--- config.mk ---
export PLATFORM = asap7
export DESIGN_NAME = weight_enum8_flat
export DESIGN_NICKNAME = d
export VERILOG_FILES = /design/src/rtl/weight_enum8_if.sv /design/src/rtl/weight_enum8.sv /design/src/flat_wrapper.sv
export SDC_FILE = /design/constraint.sdc
export NUM_CORES = 1
export LEC_CHECK = 0
export BUFFER_PORTS_ARGS = -buffer_cell BUFx2_ASAP7_75t_R
export CORE_MARGIN = 1
export CORE_UTILIZATION = 54
export CORNER = WC
export CTS_BUF_LIST = BUFx8_ASAP7_75t_R
export DETAILED_ROUTE_END_ITERATION = 10
export PLACE_DENSITY = 0.8
export SLEW_MARGIN = 0
export SYNTH_ARGS = -nofsm -noshare
export SYNTH_HDL_FRONTEND = slang
export SYNTH_SLANG_ARGS = --single-unit
--- constraint.sdc ---
# times in ps, capacitances in fF
create_clock -name clk -period 460 [get_ports clk]
set_clock_uncertainty 10 [all_clocks]
set_input_delay 23 -clock clk [delete_from_list [all_inputs] [get_ports clk]]
set_output_delay 23 -clock clk [all_outputs]
set_load 0.5 [all_outputs]
--- src/rtl/weight_enum8_if.sv ---
// weight_enum8_if: start/abort request side and valid/ready word stream of weight_enum8
interface weight_enum8_if;
  logic       start;
  logic [3:0] weight;
  logic       abort;
  logic       out_valid;
  logic       out_ready;
  logic [7:0] out_word;
  logic [6:0] out_index;
  logic       out_last;
  logic       busy;
  logic       err;
  modport master (
    output start, weight, abort, out_ready,
    input  out_valid, out_word, out_index, out_last, busy, err
  );
  modport slave (
    input  start, weight, abort, out_ready,
    output out_valid, out_word, out_index, out_last, busy, err
  );
endinterface

--- src/rtl/weight_enum8.sv ---
// weight_enum8: streams every 8-bit word of a requested popcount exactly once, in numeric order
module weight_enum8 #(
  parameter bit DESCENDING = 1'b0
) (
  input logic           clk,
  input logic           rst_n,
  weight_enum8_if.slave bus
);
  localparam logic [0:0] IDLE = 1'b0;
  localparam logic [0:0] EMIT = 1'b1;
  logic [0:0] state;
  logic [7:0] word;
  logic [7:0] nxt;
  logic [7:0] first;
  logic [6:0] idx;
  logic [6:0] last_idx;
  logic       err_q;
  logic       go;
  logic       fire;
  logic       last;
  // next larger word of equal popcount: bump the lowest 1-run, right-justify the leftover bits
  function automatic logic [7:0] succ(input logic [7:0] x);
    logic [7:0] c;
    logic [7:0] r;
    logic [3:0] tz;
    c  = x & (~x + 8'd1);
    r  = x + c;
    tz = 4'd0;
    for (int i = 7; i >= 0; i--) if (x[i]) tz = 4'(i);
    return r | ((x ^ r) >> (tz + 4'd2));
  endfunction
  function automatic logic [6:0] count_m1(input logic [3:0] w);
    case (w)
      4'd0, 4'd8: return 7'd0;
      4'd1, 4'd7: return 7'd7;
      4'd2, 4'd6: return 7'd27;
      4'd3, 4'd5: return 7'd55;
      default:    return 7'd69;
    endcase
  endfunction
  // complementing maps weight w onto 8-w and reverses order, so predecessor = ~succ(~x)
  assign nxt   = DESCENDING ? ~succ(~word) : succ(word);
  assign first = DESCENDING ? 8'hff << (4'd8 - bus.weight) : 8'hff >> (4'd8 - bus.weight);
  assign go    = state == IDLE && bus.start && bus.weight <= 4'd8;
  assign fire  = state == EMIT && bus.out_ready;
  assign last  = state == EMIT && idx == last_idx;
  assign bus.out_valid = state == EMIT;
  assign bus.busy      = state == EMIT;
  assign bus.out_word  = word;
  assign bus.out_index = idx;
  assign bus.out_last  = last;
  assign bus.err       = err_q;
  always_ff @(posedge clk or negedge rst_n)
    if (!rst_n) begin
      state    <= IDLE;
      word     <= '0;
      idx      <= '0;
      last_idx <= '0;
      err_q    <= 1'b0;
    end else begin
      err_q <= state == IDLE && bus.start && bus.weight > 4'd8;
      if (go) begin
        state    <= EMIT;
        word     <= first;
        idx      <= '0;
        last_idx <= count_m1(bus.weight);
      end else if (state == EMIT && (bus.abort || (fire && last))) state <= IDLE;
      else if (fire) begin
        word <= nxt;
        idx  <= idx + 7'd1;
      end
    end
endmodule
--- src/flat_wrapper.sv ---
// flat-port wrapper written by rule: the top's interface ports become plain ports
module weight_enum8_flat 
#(
  parameter bit DESCENDING = 1'b0
)
  (clk, rst_n, bus_start, bus_weight, bus_abort, bus_out_ready, bus_out_valid, bus_out_word, bus_out_index, bus_out_last, bus_busy, bus_err);
  weight_enum8_if bus_i ();
  input logic clk;
  input logic rst_n;
  input wire logic [$bits(bus_i.start)-1:0] bus_start;
  input wire logic [$bits(bus_i.weight)-1:0] bus_weight;
  input wire logic [$bits(bus_i.abort)-1:0] bus_abort;
  input wire logic [$bits(bus_i.out_ready)-1:0] bus_out_ready;
  output wire logic [$bits(bus_i.out_valid)-1:0] bus_out_valid;
  output wire logic [$bits(bus_i.out_word)-1:0] bus_out_word;
  output wire logic [$bits(bus_i.out_index)-1:0] bus_out_index;
  output wire logic [$bits(bus_i.out_last)-1:0] bus_out_last;
  output wire logic [$bits(bus_i.busy)-1:0] bus_busy;
  output wire logic [$bits(bus_i.err)-1:0] bus_err;
  assign bus_i.start = bus_start;
  assign bus_i.weight = bus_weight;
  assign bus_i.abort = bus_abort;
  assign bus_i.out_ready = bus_out_ready;
  assign bus_out_valid = bus_i.out_valid;
  assign bus_out_word = bus_i.out_word;
  assign bus_out_index = bus_i.out_index;
  assign bus_out_last = bus_i.out_last;
  assign bus_busy = bus_i.busy;
  assign bus_err = bus_i.err;
  weight_enum8 #(.DESCENDING(DESCENDING)) u_core (.clk(clk), .rst_n(rst_n), .bus(bus_i));
endmodule
==> out/results.ini, run 1 <==
[sta]
grt_setup_unrepaired=yes
final.period_utilization=1.00
finalHoldViolCount=0
fin_crit_ps=461
setup-tns-final_ps=-0.778
max_freq_mhz=2170
slew_violations=0
final-setup-viol-count=1
setup_ws_ps=-0.778
tightest_slew_ps=101
max_slew_margin=0.685

[outcome]
outcome=finished, violations left
failed_checks=setup timing

[route]
drc=0
num_vias=2457
first_pass_iters=4
wl_m4_um=76
m3_length_um=312
wl_per_cell_um=1.74
vias_per_cell=6.83
ant_nets=0
wl_m2_um=229
dr.first_iter.drc_count=74
wl_um=627

[power]
power_density_nw_per_um2=7950
p_leak_nw=384
internal-power_uw=170
p_sw_frac=0.402
peakVddDrop_mv=1.66
p_comb_frac=0.660
power_frac_clock=0.112
power_frac_seq=0.228
p_switching_uw=115

[floorplanning]
ios=28
dieArea_um2=85.9
die_w_um=9.27
initial_utilization=0.562
rows=26
die_h_um=9.27
core-area_um2=50.8

[clock_network]
cts_root_buf=BUFx8
numCtsBuffers=3
insertion_delay_ps=65
htree_levels=1
cts_tree=built
cts_sinks=24
clkTransAtPathRegs_ps=24
cts_buffer_depth=2

[worst_setup_path]
worstReg2RegStart=u_core.bus.out_word[4]
critical_path_class=reg -> reg
cp-start-kind=flop
startpoint=u_core.bus.out_word[4]
cp.arrival_ps=509
setup.worst_path.end_class=flop
critPathMaxFanout=6
cp.required_ps=508

[layout]
diodes=0
layout_commonest_cell=BUFx2
layout.cells.non_filler=360
nets=319
final_cell_mix=71 x BUFx2, 26 x AO21x1, 24 x DFFASRHQNx1, 24 x TIEHIx1, 22 x INVx1
num-fill-cells=272
syn_to_final_growth_pct=25.6
drive_gt1_frac=0.435

[synthesis]
synthCells=220
ys_types=41
yosysWarningCount=1
yosysSeqAreaShare=0.319
ys.flop_type=DFFASRHQNx1
ys_ff_latch=24
syn_area_um2=28.5
synthArstFlopShare=1.00
syn_area_per_cell_um2=0.130

[placement]
dpl.hpwl_um=496
routabilityCongestion=0.532
io_buffers=27
dpl.cell_count=344

[global_routing]
grt_pass1_wl_um=1020
grt_overflow=0
grt_max_degree=16
grt_pass1_vias=2180
grt_use_total=0.0899

[flow_run]
max_cap_viol_count=0

[hold_path]
min_path_type=in -> async

[power groups by stage]
stage	sequential, mW	combinational, mW	clock, mW
after floorplan	0.0629	0.146	0
after global routing	0.0659	0.195	0.0327
final	0.0652	0.188	0.0319
after global placement	0.0664	0.178	0
after CTS	0.0655	0.183	0.0315
after detailed placement	0.0664	0.181	0
[critical path: stages (launching register included)]
cell         delay (ps)
DFFASRHQNx1         107
BUFx2                54
AND2x2               43
AO21x1               43
AND2x2               42
OA211x2              58
AO221x1              48
AO221x1              48
[through the flow]
step	area, um^2	utilization	power, mW	worst slack, ps	hold WS [ps]
after CTS	35.6	0.701	0.280	1.51	17.1
final	35.9	0.706	0.285	-0.778	17.0
after global placement	34.4	0.676	0.244	1.73	44.6
after detailed placement	34.4	0.676	0.247	-2.83	46.1
after floorplan	29.5	-	0.209	-9.23	-15.2
after global routing	35.9	0.706	0.294	-10.9	21.1
[path summary, 6_finish.rpt]
| check | slack, ps | endpoint | cells after the start |
|---|---|---|---|
| min in group clk | 18 | u_core.bus.busy | 4 |
| max in group asynchronous | 320 | u_core.bus.out_index[1] | 5 |
| setup / recovery | -0.8 | u_core.bus.out_word[0] | 7 |
| hold / removal | 17 | u_core.bus.out_word[1] | 4 |
| hold reg to reg | 78 | u_core.last_idx[5] | 1 |
| setup reg to reg | -0.8 | u_core.bus.out_word[0] | 7 |
[cells by family after synthesis]
group,after synthesis,synth area share
other,1,0.00153
AO/OA/AOI/OAI,73,0.283
AND/OR/NAND/NOR,71,0.236
flip-flops,24,0.319
XOR/XNOR,11,0.0623
buffers and inverters,40,0.0986
[repair_timing]
action | in CTS | in global routing
gates cloned | 0 | 0
hold buffers | 10 | 0
hold endpoints to repair | 28 | 0
setup buffers | 0 | 3
gates resized for setup | 1 | 0
pin swaps | 3 | 1
endpoints found under the setup margin | 1 | 5
[cells in the mapped netlist, types with 2 or more instances]
cell type / count / area [um^2]
OA21x2: 12 / 1.22
OAI21x1: 10 / 1.17
BUFx2: 6 / 0.437
INVx1: 22 / 0.962
BUFx3: 3 / 0.262
AO32x1: 3 / 0.350
AOI22x1: 3 / 0.437
OA211x2: 5 / 0.583
OR3x1: 11 / 0.962
OR2x2: 10 / 0.875
NOR2x1: 8 / 0.700
AND2x2: 8 / 0.700
AND3x4: 2 / 0.408
XNOR2x2: 7 / 1.12
AND3x1: 7 / 0.612
OR4x1: 2 / 0.204
NAND2x1: 16 / 1.40
BUFx6f: 2 / 0.292
AO221x1: 8 / 1.17
AO21x1: 27 / 2.36
DFFASRHQNx1: 24 / 9.10
XOR2x2: 3 / 0.481
AND4x1: 3 / 0.306
[per-layer routing]
layer  track usage  up-vias  part of all wire
M7               0        -                 0
M6               0        0                 0
M5          0.0138        0             0.013
M4          0.0175       15              0.12
M3           0.182      217              0.50
M2           0.221     1312              0.37
M1               -      913                 -
[state kept, by name, indices dropped and copies added (netlist names)]
register	flops
u_core.bus.out_word	8
u_core.last_idx	7
u_core.bus.out_index	7
u_core.bus.busy	1
u_core.bus.err	1
[cell type report]
class                           instances  area [um^2]  area share
Tap cell                               52         1.52      0.0423
Sequential cell                        24         9.10       0.254
Tie cell                               24         1.05      0.0293
Timing Repair Buffer                   76         5.73       0.160
Multi-Input combinational cell        155         16.6       0.463
Inverter                               26         1.33      0.0370
Clock buffer                            3        0.525      0.0146
No activity file was read; power rests on OpenSTA's default activity.
==> run 2, diff against run 1 <==
--- a/config.mk
+++ b/config.mk
@@ -7,11 +7,11 @@
 export LEC_CHECK = 0
 export BUFFER_PORTS_ARGS = -buffer_cell BUFx2_ASAP7_75t_R
 export CORE_MARGIN = 1
-export CORE_UTILIZATION = 54
+export CORE_UTILIZATION = 60
 export CORNER = WC
 export CTS_BUF_LIST = BUFx8_ASAP7_75t_R
 export DETAILED_ROUTE_END_ITERATION = 10
-export PLACE_DENSITY = 0.8
+export PLACE_DENSITY = 0.84
 export SLEW_MARGIN = 0
 export SYNTH_ARGS = -nofsm -noshare
 export SYNTH_HDL_FRONTEND = slang
==> constraint.sdc (replaced) <==
# times in ps, capacitances in fF
create_clock -name clk -period 450 [get_ports clk]
set_clock_uncertainty 10 [all_clocks]
set_input_delay 22.5 -clock clk [delete_from_list [all_inputs] [get_ports clk]]
set_output_delay 22.5 -clock clk [all_outputs]
set_load 0.5 [all_outputs]
==> run 2 against run 1 <==
Compared with the run above:
- the flow still finishes with violations (setup timing)
- total power is 4.9% higher
- core utilization is 8.5 points higher
- setup slack worse by 6.7 ps
- flip-flop and latch count stayed put
- critical endpoint unchanged
==> out/results.ini, run 2 (synthesis gave the netlist of run 1 again) <==
[clock_network]
cts_buffer_depth=2  ; unchanged
cts_tree=built  ; unchanged
cts_sinks=24  ; unchanged
insertion_delay_ps=66  ; was 65 ps
cts_root_buf=BUFx8  ; unchanged
clkTransAtPathRegs_ps=27  ; was 24 ps
numCtsBuffers=3  ; unchanged
htree_levels=1  ; unchanged

[worst_setup_path]
critical_path_class=reg -> reg  ; unchanged
cp-start-kind=flop  ; unchanged
setup.worst_path.end_class=flop  ; unchanged
ff2ff_path_depth=8  ; was 7
critPathMaxFanout=5  ; was 6
cp.arrival_ps=507  ; was 509 ps
cp.required_ps=500  ; was 508 ps

[sta]
fin_crit_ps=457  ; was 461 ps
grt_setup_unrepaired=yes  ; unchanged
max_slew_margin=0.495  ; was 0.685
max_freq_mhz=2190  ; was 2170 MHz
whs_ps=15.8  ; was 17.0 ps
finalHoldViolCount=0  ; unchanged
final.period_utilization=1.02  ; was 1.00
slew_violations=0  ; unchanged
setup_ws_ps=-7.43  ; was -0.778 ps
final-setup-viol-count=2  ; was 1
setup-tns-final_ps=-11.7  ; was -0.778 ps
tightest_slew_ps=162  ; was 101 ps

[route]
wl_m2_um=225  ; was 229 um
ant_nets=0  ; unchanged
m3_length_um=309  ; was 312 um
drc=0  ; unchanged
num_vias=2422  ; was 2457
vias_per_cell=6.67  ; was 6.83
dr.first_iter.drc_count=69  ; was 74
first_pass_iters=4  ; unchanged
wl_um=614  ; was 627 um
wl_m4_um=70  ; was 76 um
wl_per_cell_um=1.69  ; was 1.74 um

[outcome]
outcome=finished, violations left  ; unchanged
failed_checks=setup timing  ; unchanged

[floorplanning]
die_w_um=8.90  ; was 9.27 um
initial_utilization=0.617  ; was 0.562
dieArea_um2=79.2  ; was 85.9 um^2
rows=25  ; was 26
core-area_um2=46.3  ; was 50.8 um^2
die_h_um=8.90  ; was 9.27 um
ios=28  ; unchanged

[power]
p_total_uw=299  ; was 285 uW
p_leak_nw=409  ; was 384 nW
power_density_nw_per_um2=8170  ; was 7950 nW/um^2
p_sw_frac=0.397  ; was 0.402
p_switching_uw=119  ; was 115 uW
p_comb_frac=0.662  ; was 0.660
peakVddDrop_mv=2.13  ; was 1.66 mV
power_frac_seq=0.221  ; was 0.228
power_frac_clock=0.116  ; was 0.112
internal-power_uw=180  ; was 170 uW

[hold_path]
hold_path_depth=4
min_path_type=in -> reg  ; was in -> async

[layout]
drive_gt1_frac=0.447  ; was 0.435
layout_commonest_cell=BUFx2  ; unchanged
nets=323  ; was 319
layout.cells.non_filler=363  ; was 360
syn_to_final_growth_pct=28.3  ; was 25.6%
diodes=0  ; unchanged
num-fill-cells=244  ; was 272
seqCellArea_um2=9.10  ; unchanged
utilization=0.791  ; was 0.706
largest_reg_flops=8  ; unchanged
final_cell_mix=67 x BUFx2, 26 x AO21x1, 24 x DFFASRHQNx1, 24 x TIEHIx1, 22 x INVx1  ; was 71 x BUFx2, 26 x AO21x1, 24 x DFFASRHQNx1, 24 x TIEHIx1, 22 x INVx1
multi_input_area_um2=16.7  ; was 16.6 um^2

[flow_run]
max_cap_viol_count=0  ; unchanged

[global_routing]
grt_pass1_vias=2262  ; was 2180
busiest_layer=M2  ; unchanged
m3_usage=0.204  ; was 0.182
grt_overflow=0  ; unchanged
grt_use_total=0.100  ; was 0.0899
grt_use_m4=0.0217  ; was 0.0175
grt_util_m2=0.241  ; was 0.221
grt_max_degree=25  ; was 16
grt_pass1_wl_um=1010  ; was 1020 um

[placement]
routabilityCongestion=0.519  ; was 0.532
dpl.hpwl_um=476  ; was 496 um
io_buffers=27  ; unchanged
dpl.cell_count=344  ; unchanged

run 2: changes by cell type in the layout (fill, tap and decap cells not counted):
cell | before | now
BUFx6f | 2 | 7
BUFx2 | 71 | 67
BUFx3 | 3 | 6
INVx3 | 0 | 1
NOR2x1 | 8 | 7
NOR2x2 | 1 | 2
run 2: worst max-delay path, stage by stage, from the launching register on:
cell and delay, ps:
DFFASRHQNx1 107, BUFx2 53, AND2x2 47, NAND2x1 22, OAI21x1 21, OR2x2 41
OA211x2 53, AO221x1 50, AO221x1 47
run 2: worst paths after layout:
kind / startpoint / to / slack [ps]
worst max-delay path: u_core.bus.out_word[1] / u_core.bus.out_word[0] / -7
worst min-delay path: bus_abort / u_core.bus.busy / 16
worst max register to register: u_core.bus.out_word[1] / u_core.bus.out_word[0] / -7
worst min register to register: u_core.last_idx[5] / u_core.last_idx[5] / 78
max in group asynchronous: rst_n / u_core.bus.out_word[5] / 376
min in group asynchronous: rst_n / u_core.bus.out_index[6] / 17
run 2: final cells by class:
type	instances	area share
Inverter	26	0.0362
Timing Repair Buffer	80	0.176
Tap cell	50	0.0398
Tie cell	24	0.0287
Clock buffer	3	0.0143
Clock inverter	1	0.00199
Multi-Input combinational cell	155	0.455
Sequential cell	24	0.248
run 2: power groups by stage:
stage                     Combinational (mW)  Clock, mW  Sequential, mW
after floorplan                        0.149          0          0.0643
after CTS                              0.188     0.0347          0.0666
after global routing                   0.206     0.0361          0.0669
after global placement                 0.183          0          0.0669
final                                  0.198     0.0348          0.0662
after detailed placement               0.184          0          0.0672
run 2: timing repair:
| action | 4_1_cts | 5_1_grt |
|---|---|---|
| hold endpoints to repair | 29 | 0 |
| setup endpoints to repair | 5 | 11 |
| pin swaps | 4 | 10 |
| setup buffers | 2 | 4 |
| gates resized for setup | 2 | 4 |
| hold buffers | 9 | 0 |
run 2: per-layer routing:
metal / up-vias / part of all wire
M1: 923 / -
M5: 0 / 0.015
M2: 1300 / 0.37
M7: - / 0
M6: 0 / 0
M3: 179 / 0.50
M4: 20 / 0.11
run 2: through the flow:
stage / cell area, um^2 / worst slack [ps]
CTS: 36.1 / -7.56
floorplan: 29.6 / -19.2
finish: 36.6 / -7.43
global placement: 34.6 / -5.15
global route: 36.6 / -16.2
detailed placement: 34.6 / -9.76
